--- src/rtl/atom_ctrl_pkg.sv ---
// atom_ctrl_pkg: shared CONTROL-side definitions for the instruction loader.
//   - descriptor class enum and loader FSM state enum
//   - opcode / func7 constants and ALUop codes 0..9
//   - encode_desc(): descriptor -> 32-bit RV word (inverse of CONTROL decode)
package atom_ctrl_pkg;

  typedef enum logic [1:0] {
    CLS_LOAD  = 2'd0,
    CLS_ARITH = 2'd1,
    CLS_WORD  = 2'd2,
    CLS_JALR  = 2'd3
  } desc_class_t;

  typedef enum logic [1:0] {
    ST_IDLE  = 2'd0,
    ST_LOAD  = 2'd1,
    ST_DRAIN = 2'd2,
    ST_DONE  = 2'd3
  } load_state_t;

  localparam logic [6:0] OP_LOAD  = 7'h03;
  localparam logic [6:0] OP_ARITH = 7'h13;
  localparam logic [6:0] OP_WORD  = 7'h1B;
  localparam logic [6:0] OP_JALR  = 7'h67;

  localparam logic [6:0] F7_BASE = 7'h00;
  localparam logic [6:0] F7_ALT  = 7'h20;

  localparam logic [5:0] ALU_ADD  = 6'd0;
  localparam logic [5:0] ALU_SLL  = 6'd1;
  localparam logic [5:0] ALU_SLT  = 6'd2;
  localparam logic [5:0] ALU_SLTU = 6'd3;
  localparam logic [5:0] ALU_XOR  = 6'd4;
  localparam logic [5:0] ALU_SRL  = 6'd5;
  localparam logic [5:0] ALU_SRA  = 6'd6;
  localparam logic [5:0] ALU_OR   = 6'd7;
  localparam logic [5:0] ALU_AND  = 6'd8;
  localparam logic [5:0] ALU_JALR = 6'd9;

  typedef struct packed {
    logic        legal;
    logic [31:0] word;
  } enc_word_t;

  // SRL and SRA share func3 5; func7 tells them apart.
  function automatic logic [2:0] arith_func3(input logic [5:0] aluop);
    logic [2:0] f3;
    case (aluop)
      ALU_ADD:  f3 = 3'd0;
      ALU_SLL:  f3 = 3'd1;
      ALU_SLT:  f3 = 3'd2;
      ALU_SLTU: f3 = 3'd3;
      ALU_XOR:  f3 = 3'd4;
      ALU_SRL:  f3 = 3'd5;
      ALU_SRA:  f3 = 3'd5;
      ALU_OR:   f3 = 3'd6;
      ALU_AND:  f3 = 3'd7;
      default:  f3 = 3'd0;
    endcase
    return f3;
  endfunction

  function automatic enc_word_t encode_desc(
    input desc_class_t cls,
    input logic [5:0]  aluop,
    input logic [4:0]  rd,
    input logic [4:0]  rs1,
    input logic [11:0] imm
  );
    enc_word_t   r;
    logic [6:0]  opc;
    logic [2:0]  f3;
    logic        shift;
    logic [11:0] upper;
    r.legal = 1'b0;
    opc     = OP_LOAD;
    f3      = aluop[2:0];
    shift   = aluop inside {ALU_SLL, ALU_SRL, ALU_SRA};
    case (cls)
      CLS_LOAD: begin
        opc     = OP_LOAD;
        shift   = 1'b0;
        r.legal = aluop inside {ALU_ADD, ALU_SLL, ALU_SLT, ALU_XOR, ALU_SRL};
      end
      CLS_ARITH: begin
        opc     = OP_ARITH;
        f3      = arith_func3(aluop);
        r.legal = (aluop <= ALU_AND);
      end
      CLS_WORD: begin
        opc     = OP_WORD;
        f3      = arith_func3(aluop);
        r.legal = aluop inside {ALU_ADD, ALU_SLL, ALU_SRL, ALU_SRA};
      end
      default: begin
        opc     = OP_JALR;
        f3      = 3'd0;
        shift   = 1'b0;
        r.legal = (aluop == ALU_JALR);
      end
    endcase
    upper  = shift ? {((aluop == ALU_SRA) ? F7_ALT : F7_BASE), imm[4:0]} : imm;
    r.word = {upper, rs1, f3, rd, opc};
    return r;
  endfunction

endpackage

--- src/rtl/instr_loader_fifo.sv ---
// instr_loader_fifo: synchronous FIFO for encoded instruction words.
//   clk_i/rst_i     clock, synchronous active-high reset (flushes)
//   push_i/data_i   write side; a push while full is dropped unless popping
//   pop_i/data_o    read side; data_o is the head entry
//   count_o         occupancy, full_o / empty_o status
module instr_loader_fifo #(
  parameter int unsigned DEPTH = 4,
  parameter int unsigned WIDTH = 32
) (
  input  logic                     clk_i,
  input  logic                     rst_i,
  input  logic                     push_i,
  input  logic [WIDTH-1:0]         data_i,
  input  logic                     pop_i,
  output logic [WIDTH-1:0]         data_o,
  output logic [$clog2(DEPTH):0]   count_o,
  output logic                     full_o,
  output logic                     empty_o
);
  localparam int unsigned AW = $clog2(DEPTH);

  logic [WIDTH-1:0] mem [DEPTH];
  logic [AW-1:0]    wr_ptr;
  logic [AW-1:0]    rd_ptr;
  logic             do_push;
  logic             do_pop;

  assign empty_o = (count_o == '0);
  assign full_o  = (count_o == ($clog2(DEPTH)+1)'(DEPTH));
  assign do_pop  = pop_i && !empty_o;
  assign do_push = push_i && (!full_o || do_pop);
  assign data_o  = mem[rd_ptr];

  always_ff @(posedge clk_i) begin
    if (do_push) mem[wr_ptr] <= data_i;
  end

  always_ff @(posedge clk_i) begin
    if (rst_i) begin
      wr_ptr  <= '0;
      rd_ptr  <= '0;
      count_o <= '0;
    end else begin
      if (do_push) wr_ptr <= wr_ptr + 1'b1;
      if (do_pop)  rd_ptr <= rd_ptr + 1'b1;
      case ({do_push, do_pop})
        2'b10:   count_o <= count_o + 1'b1;
        2'b01:   count_o <= count_o - 1'b1;
        default: count_o <= count_o;
      endcase
    end
  end
endmodule

--- src/rtl/instr_loader_enc.sv ---
// instr_loader_enc: writer side of the instruction path.
// Accepts decoded descriptors over valid/ready, re-encodes them to RV words
// through a one-cycle staging register, buffers them in a FIFO and writes
// them to instruction memory at sequential addresses from BASE_ADDR.
// Ports:
//   clk_i, rst_i                     clock, synchronous active-high reset
//   load_start_i, load_end_i         session begin / no more descriptors
//   desc_valid_i, desc_ready_o       descriptor handshake
//   desc_class_i/aluop/rd/rs1/imm    descriptor fields
//   mem_ready_i                      memory accepts the write this cycle
//   iwr_en_o, iaddr_o, idata_o       memory write port
//   regrst_o, busy_o                 high for the whole session
//   done_o, err_o                    one-cycle status pulses
// Optional: define INSTR_LOADER_CHECKSUM_EN to add csum_o, the XOR of all
// words written in the current session.
module instr_loader_enc
  import atom_ctrl_pkg::*;
#(
  parameter int unsigned FIFO_DEPTH = 4,
  parameter int unsigned IMEM_WORDS = 1024,
  parameter logic [31:0] BASE_ADDR  = 32'h0
) (
  input  logic        clk_i,
  input  logic        rst_i,
  input  logic        load_start_i,
  input  logic        load_end_i,
  input  logic        desc_valid_i,
  output logic        desc_ready_o,
  input  logic [1:0]  desc_class_i,
  input  logic [5:0]  desc_aluop_i,
  input  logic [4:0]  desc_rd_i,
  input  logic [4:0]  desc_rs1_i,
  input  logic [11:0] desc_imm_i,
  input  logic        mem_ready_i,
  output logic        iwr_en_o,
  output logic [31:0] iaddr_o,
  output logic [31:0] idata_o,
  output logic        regrst_o,
  output logic        busy_o,
  output logic        done_o,
  output logic        err_o
`ifdef INSTR_LOADER_CHECKSUM_EN
  ,
  output logic [31:0] csum_o
`endif
);
  localparam int unsigned CW = $clog2(FIFO_DEPTH) + 1;
  localparam int unsigned IW = (IMEM_WORDS > 1) ? $clog2(IMEM_WORDS) : 1;

  load_state_t   state;
  logic          stg_valid;
  enc_word_t     stg;
  logic [IW-1:0] widx;
  logic          ovf;

  logic [CW-1:0] fifo_count;
  logic          fifo_full;
  logic          fifo_empty;
  logic [31:0]   fifo_head;

  logic accept;
  logic push;
  logic pop;
  logic wr_fire;
  logic discard;

  // load_end_i wins over a same-cycle handshake, so ready is withdrawn then.
  assign desc_ready_o = (state == ST_LOAD) && !load_end_i && !fifo_full &&
                        ((fifo_count + CW'(stg_valid)) < CW'(FIFO_DEPTH));
  assign accept  = desc_valid_i && desc_ready_o;
  assign push    = stg_valid && stg.legal;

  // Once the last memory word is written, remaining words are dropped.
  assign iwr_en_o = !fifo_empty && !ovf;
  assign discard  = !fifo_empty && ovf;
  assign wr_fire  = iwr_en_o && mem_ready_i;
  assign pop      = wr_fire || discard;

  assign iaddr_o  = iwr_en_o ? (BASE_ADDR + 32'({widx, 2'b00})) : '0;
  assign idata_o  = iwr_en_o ? fifo_head : '0;
  assign busy_o   = (state != ST_IDLE);
  assign regrst_o = (state != ST_IDLE);
  assign done_o   = (state == ST_DONE);
  assign err_o    = (stg_valid && !stg.legal) || discard;

  instr_loader_fifo #(
    .DEPTH (FIFO_DEPTH),
    .WIDTH (32)
  ) u_fifo (
    .clk_i   (clk_i),
    .rst_i   (rst_i),
    .push_i  (push),
    .data_i  (stg.word),
    .pop_i   (pop),
    .data_o  (fifo_head),
    .count_o (fifo_count),
    .full_o  (fifo_full),
    .empty_o (fifo_empty)
  );

  always_ff @(posedge clk_i) begin
    if (rst_i) begin
      state     <= ST_IDLE;
      stg_valid <= 1'b0;
      stg       <= '0;
      widx      <= '0;
      ovf       <= 1'b0;
    end else begin
      stg_valid <= accept;
      stg       <= encode_desc(desc_class_t'(desc_class_i), desc_aluop_i,
                               desc_rd_i, desc_rs1_i, desc_imm_i);
      if (wr_fire) begin
        if (widx == IW'(IMEM_WORDS - 1)) ovf  <= 1'b1;
        else                             widx <= widx + 1'b1;
      end
      case (state)
        ST_IDLE: begin
          if (load_start_i) begin
            state <= ST_LOAD;
            widx  <= '0;
            ovf   <= 1'b0;
          end
        end
        ST_LOAD:  if (load_end_i) state <= ST_DRAIN;
        ST_DRAIN: if (!stg_valid && fifo_empty) state <= ST_DONE;
        default:  state <= ST_IDLE;
      endcase
    end
  end

`ifdef INSTR_LOADER_CHECKSUM_EN
  always_ff @(posedge clk_i) begin
    if (rst_i)                                  csum_o <= '0;
    else if (state == ST_IDLE && load_start_i)  csum_o <= '0;
    else if (wr_fire)                           csum_o <= csum_o ^ fifo_head;
  end
`endif

endmodule

--- config.mk ---
export PLATFORM = ihp-sg13g2
export DESIGN_NAME = instr_loader_enc
export DESIGN_NICKNAME = d
export VERILOG_FILES = /design/src/rtl/atom_ctrl_pkg.sv /design/src/rtl/instr_loader_fifo.sv /design/src/rtl/instr_loader_enc.sv
export SDC_FILE = /design/constraint.sdc
export NUM_CORES = 1
export LEC_CHECK = 0
export ABC_AREA = 0
export BUFFER_PORTS_ARGS = -buffer_cell sg13g2_buf_1
export CAP_MARGIN = 20
export CORE_MARGIN = 20
export CORE_UTILIZATION = 55
export DETAILED_ROUTE_END_ITERATION = 16
export PLACE_DENSITY = 0.75
export RECOVER_POWER = 50
export SLEW_MARGIN = 30
export SYNTH_ARGS = -nofsm -noshare
export SYNTH_HDL_FRONTEND = slang
export SYNTH_SLANG_ARGS = --single-unit
export TNS_END_PERCENT = 10
--- constraint.sdc ---
create_clock -name clk_i -period 3.1 [get_ports clk_i]
set_input_delay 0.155 -clock clk_i [delete_from_list [all_inputs] [get_ports clk_i]]
set_output_delay 0.155 -clock clk_i [all_outputs]
set_load 0.01 [all_outputs]
Yosys cells after proc, flatten, opt, wreduce, memory -nomap -nowiden
Memories as Yosys holds them, arrays and structs flattened. A register that Yosys moved wholly into a read port is not among the register bits. Index checks and enable logic that the tools add are counted.

Output and inout port bits: 70. Register bits after elaboration: 54. Input port bits: 36. Memories kept: 3. RAM bits: 128. Word-level logic and storage cells: 99. Latch bits: 0. ROM bits: 96.

Memories: u_fifo.mem (words 4, width 32, read ports 1, clocked after memory_dff 1, wr ports 1, RTL line instr_loader_fifo.sv:22) `logic [WIDTH-1:0] mem [DEPTH];`; (no name shown) (words 16, width 3, read ports 1, clocked after memory_dff 0, wr ports 0, RTL line atom_ctrl_pkg.sv:48) `case (aluop)`; (no name shown) (words 16, width 3, read ports 1, clocked after memory_dff 0, wr ports 0, RTL line atom_ctrl_pkg.sv:48).

Muxes and demuxes: 28. $mul: 0. $add $sub $neg: 6. $lt $le $gt $ge: 2. Divide/modulo/power cells: 0. Eq/ne operators: 18. Shift operators: 0. Bitwise operators: 0. Reductions and logical operators: 33.

Operators by type and width (number): 2-to-1 mux 10 bit (4); 2-to-1 mux 32 bit (1); 2-to-1 mux 12 bit (2); case mux 7 bit (3 select lines) (1); == test 6 x 3 -> 1 bit (second input constant) (3); logical AND 1 bit (12); adder 10 x 1 -> 10 bit (second input constant) (1); == test 10 bit (second input constant) (1); 2-to-1 mux 2 bit (5); case mux 3 bit (3 select lines) (1); == test 2 bit (second input constant) (4); 2-to-1 mux 1 bit (8); == test 2 x 1 -> 1 bit (second input constant) (3); == test 6 x 1 -> 1 bit (second input constant) (1); == test 6 x 2 -> 1 bit (second input constant) (1); == test 6 x 4 -> 1 bit (second input constant) (1); <= comparator 6 x 4 -> 1 bit (second input constant) (1); zero test 1 bit (6); zero test 2 bit (3); zero test 6 bit (1); 2-to-1 mux 3 bit (2); 2-to-1 mux 6 bit (1); != test 2 bit (second input constant) (3); case mux 2 bit (3 select lines) (1); other kinds (16) (20).

Depth between registers and ports, before layout
Gate-level depths: netlist of the first run.

Depth after elaboration: 10. Gate-level depth with buffers: 7. Depth with buffers taken out: 4.

By module
Synthesis of the first run repeated with hierarchy kept, for this count alone.

Cell total of the unflattened synthesis: 638. Area, all modules: 15400.6 um2.

Modules (own cells, without submodules): instr_loader_fifo (instances 1, area an instance 11189.4 um2, seq. area each 6711.5 um2, cells an instance 370); instr_loader_enc (instances 1, area an instance 4211.1 um2, seq. area each 2155.5 um2, cells an instance 268).

Worst setup path after synthesis of the first run
No wires, ideal clock.

Path type: reg2reg. Start point: register u_fifo.count_o[0]. End point: memory u_fifo.mem[0][22]. Required time: 2978 ps. Cell stages (with the launch flop): 8. Path buffers: 3. Setup time: 122 ps. Arrival: 942 ps. Slack: 2036 ps. Period minus slack after synthesis: 1064 ps. Path through: dfrbpq_1 -> buf_8 -> nor4_2 -> a21oi_2 -> nand3_1 -> buf_8 -> buf_8 -> mux2_1.

Cells in the longest elaborated chain, start to end: 10. Elaborated cells on any way between the ends: 13. Classes of those cells: eq/ne (1); mux (2); reduce/logical (10).

RTL lines: start: declaration (RTL line instr_loader_fifo.sv:16) `output logic [$clog2(DEPTH):0] count_o,`; start signal: assignment (RTL line instr_loader_fifo.sv:47) `2'b10: count_o <= count_o + 1'b1;`; start signal: assignment (RTL line instr_loader_fifo.sv:48) `2'b01: count_o <= count_o - 1'b1;`; start signal: assignment (RTL line instr_loader_fifo.sv:49) `default: count_o <= count_o;`; zero test 3 bit (RTL line instr_loader_fifo.sv:28) `assign empty_o = (count_o == '0);`; zero test 1 bit (RTL line instr_loader_fifo.sv:30, instr_loader_enc.sv:74, instr_loader_enc.sv:75); logical AND 1 bit (RTL line instr_loader_enc.sv:74) `assign iwr_en_o = !fifo_empty && !ovf;`; logical AND 1 bit (RTL line instr_loader_enc.sv:76) `assign wr_fire = iwr_en_o && mem_ready_i;`; logical OR 1 bit (RTL line instr_loader_enc.sv:77) `assign pop = wr_fire || discard;`; logical AND 1 bit (RTL line instr_loader_fifo.sv:30) `assign do_pop = pop_i && !empty_o;`; logical OR 1 bit * (RTL line instr_loader_fifo.sv:31) `assign do_push = push_i && (!full_o || do_pop);`; logical AND 1 bit * (RTL line instr_loader_fifo.sv:31); 2-to-1 mux 1 bit * (RTL line instr_loader_fifo.sv:35) `if (do_push) mem[wr_ptr] <= data_i;`; 2-to-1 mux 1 bit (not written as such) * (RTL line instr_loader_fifo.sv:35); end: declaration (RTL line instr_loader_fifo.sv:22).

Mark *: on every way between the ends. The rest lies on a longest branch, timed or not.

==> results of run 1 <==
==> cell usage after synthesis (3+ instances only) <==
| library cell | count |
|---|---|
| nor3_1 | 15 |
| buf_1 | 44 |
| o21ai_1 | 10 |
| mux2_1 | 120 |
| inv_1 | 16 |
| nand3_1 | 12 |
| dfrbpq_1 | 169 |
| nor2b_1 | 21 |
| nand2b_1 | 3 |
| or4_1 | 3 |
| nor4_1 | 3 |
| and2_1 | 45 |
| buf_4 | 6 |
| buf_8 | 11 |
| nor2_1 | 16 |
| and4_1 | 3 |
| nand4_1 | 3 |
| a21o_1 | 7 |
| buf_2 | 7 |
| a21oi_1 | 21 |
| mux4_1 | 29 |
| nand2_1 | 8 |
| xnor2_1 | 10 |
==> where the power goes <==
part	total [mW]	switching, mW	internal, mW
sequential	3.01	0.0189	2.99
combinational	0.130	0.0718	0.0582
clock	2.24	0.703	1.54
==> layer usage <==
metal   GRT usage  vias to the layer above
Metal3      0.129                       53
Metal1          -                     2709
Metal5          0                        -
Metal4          0                        0
Metal2      0.204                     2264
==> path summary, 6_finish.rpt <==
path / cells past startpoint / start / endpoint
max: 5 / flop / idata_o[21]
min reg2reg: 2 / widx[0] / widx[0]
min: 3 / load_start_i / state[0]
max reg2reg: 7 / u_fifo.count_o[0] / u_fifo.mem[0][16]
==> flip-flops by register name (all words and copies together), names as in the netlist, named ones only <==
register,count
u_fifo.mem,116
state,2
u_fifo.count_o,3
widx,10
stg,30
u_fifo.rd_ptr,2
u_fifo.wr_ptr,2
ovf,1
stg_valid,1
==> repair_timing <==
action / in CTS / in global routing
hold buffers: 26 / 0
gates resized for setup: 0 / 0
endpoints found under the hold margin: 25 / 0
==> layout make-up <==
cell class | instances | area share
Timing Repair Buffer | 148 | 0.0737
Sequential cell | 169 | 0.465
Tie cell | 191 | 0.0779
Inverter | 16 | 0.00489
Clock buffer | 49 | 0.0845
Multi-Input combinational cell | 346 | 0.291
Clock inverter | 9 | 0.00275
==> metrics by stage <==
step	utilization	power [mW]
6_report	0.695	5.38
5_1_grt	0.695	5.52
4_1_cts	0.697	5.39
3_5_place_dp	0.619	3.13
3_3_place_gp	0.619	3.13
2_1_floorplan	-	3.11
==> kinds of logic (layout without fill, tap and decap cells) <==
| family | count (synthesis) | in the layout | synth area share |
|---|---|---|---|
| flip-flops | 169 | 169 | 0.576 |
| buffers and inverters | 85 | 222 | 0.0600 |
| AO/OA/AOI/OAI | 42 | 42 | 0.0293 |
| multiplexers | 149 | 149 | 0.228 |
| AND/OR/NAND/NOR | 145 | 145 | 0.0952 |
| XOR/XNOR | 10 | 10 | 0.0101 |
| other | 2 | 191 | 0.00101 |
==> worst register-to-register path: cells and delay by family, from the launching register on <==
family                 cells  stage delay (ns)
buffers and inverters      3             0.78
AND/OR/NAND/NOR            2             0.28
flip-flops                 1             0.24
AO/OA/AOI/OAI              1             0.21
multiplexers               1             0.21
==> run metrics, run 1 <==
status=finished, violations left; failing checks=max-fanout violations; Placed Area=15900 um^2; fill count=1121; Multi-input gate area=5180 um^2; I/O pin count=106; Area contributors post-synth=dfrbpq_1, mux2_1, mux4_1; CTS root buffer=buf_8; drt first pass iters=4; final hold violations=0; Cell Area, Synth=14400 um^2; Leakage Power=607 nW; maximum clock path buffer count=3; syn avg cell area=23.9 um^2; GRT overflow=0; r2r setup slk=1.27 ns; Syn-to-layout area delta=23.8%; CP bufs+invs=3; final std cells w/o fill=928; Post-CTS Setup Inserts=0; Worst Path Arrival=1.94 ns; FF+latch area=8280 um^2; vias per std cell=5.42; largest net degree at the start of global routing=17; CP required=2.94 ns; well tap count=0; fmax=0.478 GHz; CP endpoint kind=primary output; CP Max Fanout=8; most frequent cells in the layout=dfrbpq_1, tiehi, buf_1; port bufs=83; Metal2 WL=13400 um; RSZ-0062 raised after global routing=no; total clock sinks=169; HP Class=in -> reg; Die W=202 um; first-pass GRT wire length=38200 um; share of the synthesized area in the top cell type=0.576; wire per inst=26.3 um; crit path launch type=flop; placed cells=844; setup TNS=0 ns; Mapped Cells=602; DR iter-0 viols=197; Final Skew=0.00464 ns; pwr/cell area=302 nW/um^2; CP peak stage delay=0.41 ns; pre-CTS setup slack=1.34 ns; top_reg_cell synth=dfrbpq_1; DRT antenna net count=0; Clk Latency, worst-skew pair=0.37 ns; Cell Chain, Critical Path=buf_2, buf_1, mux4_1, and2_1, buf_1; Worst slew margin=0.821; # diodes=0; Worst IR Drop VDD=0.00500 V; Final Cell Area=17800 um^2; minimum clock period=2.09 ns; detailed placer's ending HPWL=18200 um; routed via count=5026; Final setup violation count=0; final WL=24400 um; vias in the first global route=5547; Synth area leader=dfrbpq_1; initial antenna violation count=0; cell repeated most along the worst path=buf_1; max-fanout violation count=1; CTS buffer count=49; setup ws final=1.01 ns; library cells used by synthesis=38; DRC=0; critical path class=reg -> out; Row Count=42; Die ar.=40700 um^2; DR WL Metal3=10700 um; Max Cap Viol=0; core area=25600 um^2; Metal4 routed WL=252 um; GRT Total Usage=0.0812; fin nets=957; share of layout cells above drive strength 1=0.0550; Chip Height=202 um; CP delay by family, top=buffers and inverters; Max Used Layer=Metal4; period utilization=0.675; CTS tree=done; htree depth=5; Yosys warnings=1; Fin Hold WS=0.0220 ns; crit path max-delay cell type=buf_1; number of synthesized register bits=169; GPL Wtd Cong=0.529; Worst-Margin Slew=0.449 ns; Slew Limit Fails=0; Seq/Total Area, Yosys=0.576; CTS clk-pin slew, worst paths=0.03 ns; Initial Utilization=0.561
(Power assumes the default switching activity.)
==> run 2: changes to the inputs <==
CORE_UTILIZATION = 52   (was 55)
PLACE_DENSITY = 0.74   (was 0.75)
clock period = 1.7 ns   (was 3.1 ns; I/O delays follow)
==> run 2 against run 1 <==
Compared with the run above:
- the flow still finishes with violations (max-fanout violations)
- register-to-register slack worse by 1.1 ns
- clock skew is essentially flat
- routed wire length grew 2.1%
- largest cell class unchanged
- critical path type unchanged
- largest power group unchanged
- clock power grew 82%
- non-clock buffer count grew 13
- combinational power grew 98%
- highest routed layer is now Metal5
- first-iteration DRC count up 20%
==> run metrics, run 2 (same netlist as run 1, synthesis figures left out) <==
gr busiest metal=Metal2; CP Max Fanout=7 (-1); Worst IR Drop VDD=0.00468 V (-6.3%); failing checks=max-fanout violations; FF+latch area=8280 um^2 (unchanged); final std cells w/o fill=941 (+1.4%); CP required=1.62 ns (-1.32 ns); grt Metal2 use=0.206 (+0.00238); Final setup violation count=0 (unchanged); most frequent cells in the layout=dfrbpq_1, tiehi, mux2_1; biggest regs=u_fifo.mem x116, stg x30, widx x10; Worst-Margin Slew=0.386 ns (-0.0633 ns); max reg flops=116 (unchanged); detailed placer's ending HPWL=18900 um (+4.0%); minimum clock period=1.57 ns; final WL=24900 um (+2.1%); vias per std cell=5.45 (+0.54%); Gate power share=0.026 (+0.002); final hold violations=0 (unchanged); drt first pass iters=4 (unchanged); Worst Path Arrival=1.48 ns (-0.46 ns); placed cells=848 (+0.47%); Leakage Power=686 nW (+13%); DR iter-0 viols=236 (+20%); pwr/cell area=544 nW/um^2 (+80%); DRC=0 (unchanged); status=finished, violations left; maximum clock path buffer count=3 (unchanged); fill count=1195 (+6.6%); P_int=8.37 mW (+83%); sw power=1.44 mW (+81%); htree depth=5 (unchanged); GPL Wtd Cong=0.551 (+4.0%); first-pass GRT wire length=38800 um (+1.4%); DR WL Metal3=10600 um (-1.8%); Initial Utilization=0.532 (-0.0289); Row Count=43 (+2.4%); Metal3 Usage GRT=0.124 (-0.00573); core area=27000 um^2 (+5.4%); crit path max-delay cell type=dfrbpq_1; Die ar.=42500 um^2 (+4.6%); Slew Limit Fails=0 (unchanged); switching fraction of total power=0.146 (-0.00114); CTS buffer count=49 (unchanged); vias in the first global route=5599 (+0.94%); Metal4 routed WL=577 um (+130%); I/O pin count=106 (unchanged); port bufs=83 (unchanged); # diodes=0 (unchanged); Metal2 WL=13800 um (+2.7%); Cell Chain, Critical Path=buf_8, buf_2, mux4_1, and2_1, buf_1; GRT overflow=0 (unchanged); critical path class=reg -> out; largest net degree at the start of global routing=17 (unchanged); setup TNS=0 ns (unchanged); RSZ-0062 raised after global routing=no; Reg power frac=0.559 (about the same); Syn-to-layout area delta=25.4%; clock power share=0.415 (-0.002); Clk Latency, worst-skew pair=0.37 ns (about the same); Placed Area=15900 um^2 (+0.37%); CTS tree=done; Multi-input gate area=5200 um^2 (+0.35%); initial antenna violation count=0 (unchanged); DRT antenna net count=0 (unchanged); wire per inst=26.5 um (+0.65%); global routing Metal4 resource utilization=0.00200 (+0.00200); max-fanout violation count=1 (unchanged); share of layout cells above drive strength 1=0.0648 (+0.00987); Die W=206 um (+2.3%); crit path launch type=flop; well tap count=0 (unchanged); GRT Total Usage=0.0805 (-0.000657); fmax=0.638 GHz; CP peak stage delay=0.31 ns (-0.10 ns); Worst slew margin=0.846 (+0.0253); Chip Height=206 um (+2.3%); Largest Register=u_fifo.mem; Max Cap Viol=0 (unchanged); fin nets=970 (+1.4%); CP endpoint kind=primary output; period utilization=0.922; Final Cell Area=18000 um^2 (+1.3%); CTS clk-pin slew, worst paths=0.03 ns (about the same); total clock sinks=169 (unchanged); HP Class=in -> reg; CTS root buffer=buf_8; routed via count=5124 (+1.9%); Final Skew=0.00486 ns (+0.000223 ns)
run 2: metal layers:
layer   part of all wire  vias to the layer above
Metal1                 -                     2748
Metal2              0.55                     2283
Metal3              0.42                       91
Metal4             0.023                        2
Metal5           0.00016                        -
run 2: path summary, 6_finish.rpt:
path                   start                end  slack [ns]  depth (start not counted)
min reg2reg          widx[0]            widx[0]        0.31                          2
max                     flop        idata_o[26]        0.13                          5
min          desc_aluop_i[4]            stg[32]        0.03                          5
max reg2reg        stg_valid  u_fifo.mem[3][28]        0.18                          5
run 2: through the flow:
stage | hold slack [ns] | utilization | setup slack (ns) | total power [mW]
after detailed placement | 0.231 | 0.590 | 0.341 | 5.72
after floorplan | 0.162 | - | 0.636 | 5.67
after global routing | 0.0226 | 0.668 | 0.00321 | 10.1
after CTS | 0.00792 | 0.668 | 0.0496 | 9.85
final | 0.0256 | 0.668 | 0.132 | 9.81
after global placement | 0.231 | 0.590 | 0.384 | 5.71
run 2: repair_timing:
action	in CTS	in global routing
hold buffers	35	0
hold endpoints to repair	32	0
setup buffers	0	0
resized for setup	0	2
endpoints found under the setup margin	0	12
run 2: critical path, delay by kind of cell, from the launching register on:
family	cells	cell delay, ns
buffers and inverters	3	0.44
flip-flops	1	0.31
multiplexers	1	0.28
AND/OR/NAND/NOR	1	0.09
run 2: power groups by stage:
stage / registers (mW) / logic (mW) / clock network, mW
final: 5.48 / 0.257 / 4.07
after global routing: 5.48 / 0.286 / 4.31
after detailed placement: 5.53 / 0.192 / 0
after floorplan: 5.51 / 0.160 / 0
after CTS: 5.48 / 0.244 / 4.13
after global placement: 5.52 / 0.187 / 0
run 2: final cells by class:
cell class,count,area share
clock buffer,49,0.0834
clock inverter,9,0.00272
inverter,16,0.00483
multi-input combinational,346,0.288
sequential,169,0.459
tie,191,0.0769
timing repair buffer,161,0.0844
==> run 3: changes to the inputs <==
GPL_TIMING_DRIVEN = 0   (was not set)
==> run 3 against run 2 <==
Compared with the run above:
- the run still ends with max-fanout violations unresolved
- critical path depth rose by 3
- cell count rose by 5.5%
- sequential share of layout area fell by 1.7 points
- routed wire length rose by 6.9%
- critical path type unchanged
==> run metrics, run 3 (same netlist as run 1, synthesis figures left out) <==
status=finished, violations left; failing checks=max-fanout violations; HP Class=in -> reg; total clock sinks=169 (unchanged); detailed placer's ending HPWL=20000 um (+6.1%); core area=27000 um^2 (unchanged); share of layout cells above drive strength 1=0.0916 (+0.0268); Final Skew=0.00704 ns (+0.00217 ns); Worst IR Drop VDD=0.00345 V (-26%); largest net degree at the start of global routing=17 (unchanged); vias per std cell=5.37 (-1.4%); setup TNS=0 ns (unchanged); Worst-Margin Slew=0.390 ns (+0.00449 ns); CTS tree=done; CTS buffer count=49 (unchanged); DRT antenna net count=0 (unchanged); DRC=0 (unchanged); GPL Wtd Cong=0.549 (-0.24%); Max Cap Viol=0 (unchanged); pwr/cell area=526 nW/um^2 (-3.3%); fill count=1183 (-1.0%); CP endpoint kind=primary output; # diodes=0 (unchanged); crit path launch type=flop; biggest regs=u_fifo.mem x116, stg x30, widx x10; DR iter-0 viols=212 (-10%); CP Max Fanout=8 (+1); Placed Area=16500 um^2 (+3.8%); Chip Height=206 um (unchanged); Worst Path Arrival=1.52 ns (+0.04 ns); critical path class=reg -> out; Clk Latency, worst-skew pair=0.37 ns (about the same); GRT overflow=0 (unchanged); fmax=0.624 GHz (-2.2%); first-pass GRT wire length=41000 um (+5.7%); Initial Utilization=0.532 (unchanged); routed via count=5330 (+4.0%); max reg flops=116 (unchanged); CTS clk-pin slew, worst paths=0.02 ns (about the same); most frequent cells in the layout=dfrbpq_1, tiehi, buf_1; Largest Register=u_fifo.mem; minimum clock period=1.60 ns (+0.0356 ns); initial antenna violation count=0 (unchanged); I/O pin count=106 (unchanged); final WL=26600 um (+6.9%); maximum clock path buffer count=3 (unchanged); Die W=206 um (unchanged); Leakage Power=657 nW (-4.2%); well tap count=0 (unchanged); GRT Total Usage=0.0853 (+0.00478); Final setup violation count=0 (unchanged); period utilization=0.943 (+0.0209); final hold violations=0 (unchanged); fin nets=1022 (+5.4%); CP required=1.62 ns (about the same); Syn-to-layout area delta=30.3%; Row Count=43 (unchanged); Slew Limit Fails=0 (unchanged); port bufs=78 (-6.0%); CTS root buffer=buf_8; RSZ-0062 raised after global routing=no; Die ar.=42500 um^2 (unchanged); Final Cell Area=18700 um^2 (+3.9%); wire per inst=26.8 um (+1.3%); htree depth=5 (unchanged); Worst slew margin=0.844 (-0.00179); drt first pass iters=4 (unchanged); max-fanout violation count=1 (unchanged); vias in the first global route=5859 (+4.6%)
==> run 3: critical path, stage by stage, from the launching register on <==
cell	delay, ns
dfrbpq_1	0.16
buf_1	0.07
buf_4	0.11
buf_8	0.11
buf_4	0.13
buf_8	0.12
mux4_1	0.25
and2_1	0.10
buf_1	0.09
==> run 3: layout make-up <==
class,count,area [um^2],share of cell area
repair buffers,144,1490,0.0797
clock buffers,49,1500,0.0803
multi-input cells,346,5210,0.278
flip-flops and latches,169,8280,0.442
clock inverters,9,49.0,0.00262
inverters,16,87.1,0.00465
tie cells,191,1390,0.0740
plain buffers,69,720,0.0385
==> run 3: metal layers <==
layer,up-vias,wire (um),part of all wire,global-route usage
Metal5,-,1,0.000038,0
Metal4,2,659,0.025,0.00327
Metal3,106,11200,0.42,0.130
Metal2,2377,14800,0.55,0.219
Metal1,2845,-,-,-
==> run 3: path summary, 6_finish.rpt <==
path | from | end | slack, ns | cells after the start
max | flop | idata_o[30] | 0.1 | 8
min | desc_aluop_i[3] | stg[14] | 0.03 | 3
max reg2reg | ovf | u_fifo.mem[3][26] | 0.1 | 10
min reg2reg | widx[0] | widx[0] | 0.31 | 2
==> run 3: repair_timing <==
action | in CTS | in global routing
hold buffers | 34 | 0
setup endpoints to repair | 55 | 42
pin swaps | 2 | 1
endpoints found under the hold margin | 32 | 0
setup buffers | 1 | 1
resized for setup | 28 | 9
==> run 3: where the power goes <==
| part | internal (mW) | switching, mW |
|---|---|---|
| logic | 0.129 | 0.151 |
| registers | 5.45 | 0.0280 |
| clock network | 2.80 | 1.29 |
==> run 3: stage by stage <==
step | worst slack (ns) | power (mW) | utilization | hold slack [ns] | instances
after floorplan | 0.636 | 5.67 | - | 0.162 | 791
after global placement | 0.341 | 5.72 | 0.604 | 0.231 | 869
after detailed placement | -0.332 | 5.73 | 0.612 | 0.230 | 899
after CTS | -0.0217 | 9.87 | 0.694 | 0.00874 | 992
after global routing | 0.00346 | 10.1 | 0.694 | 0.0155 | 993
final | 0.0967 | 9.85 | 0.694 | 0.0302 | 993
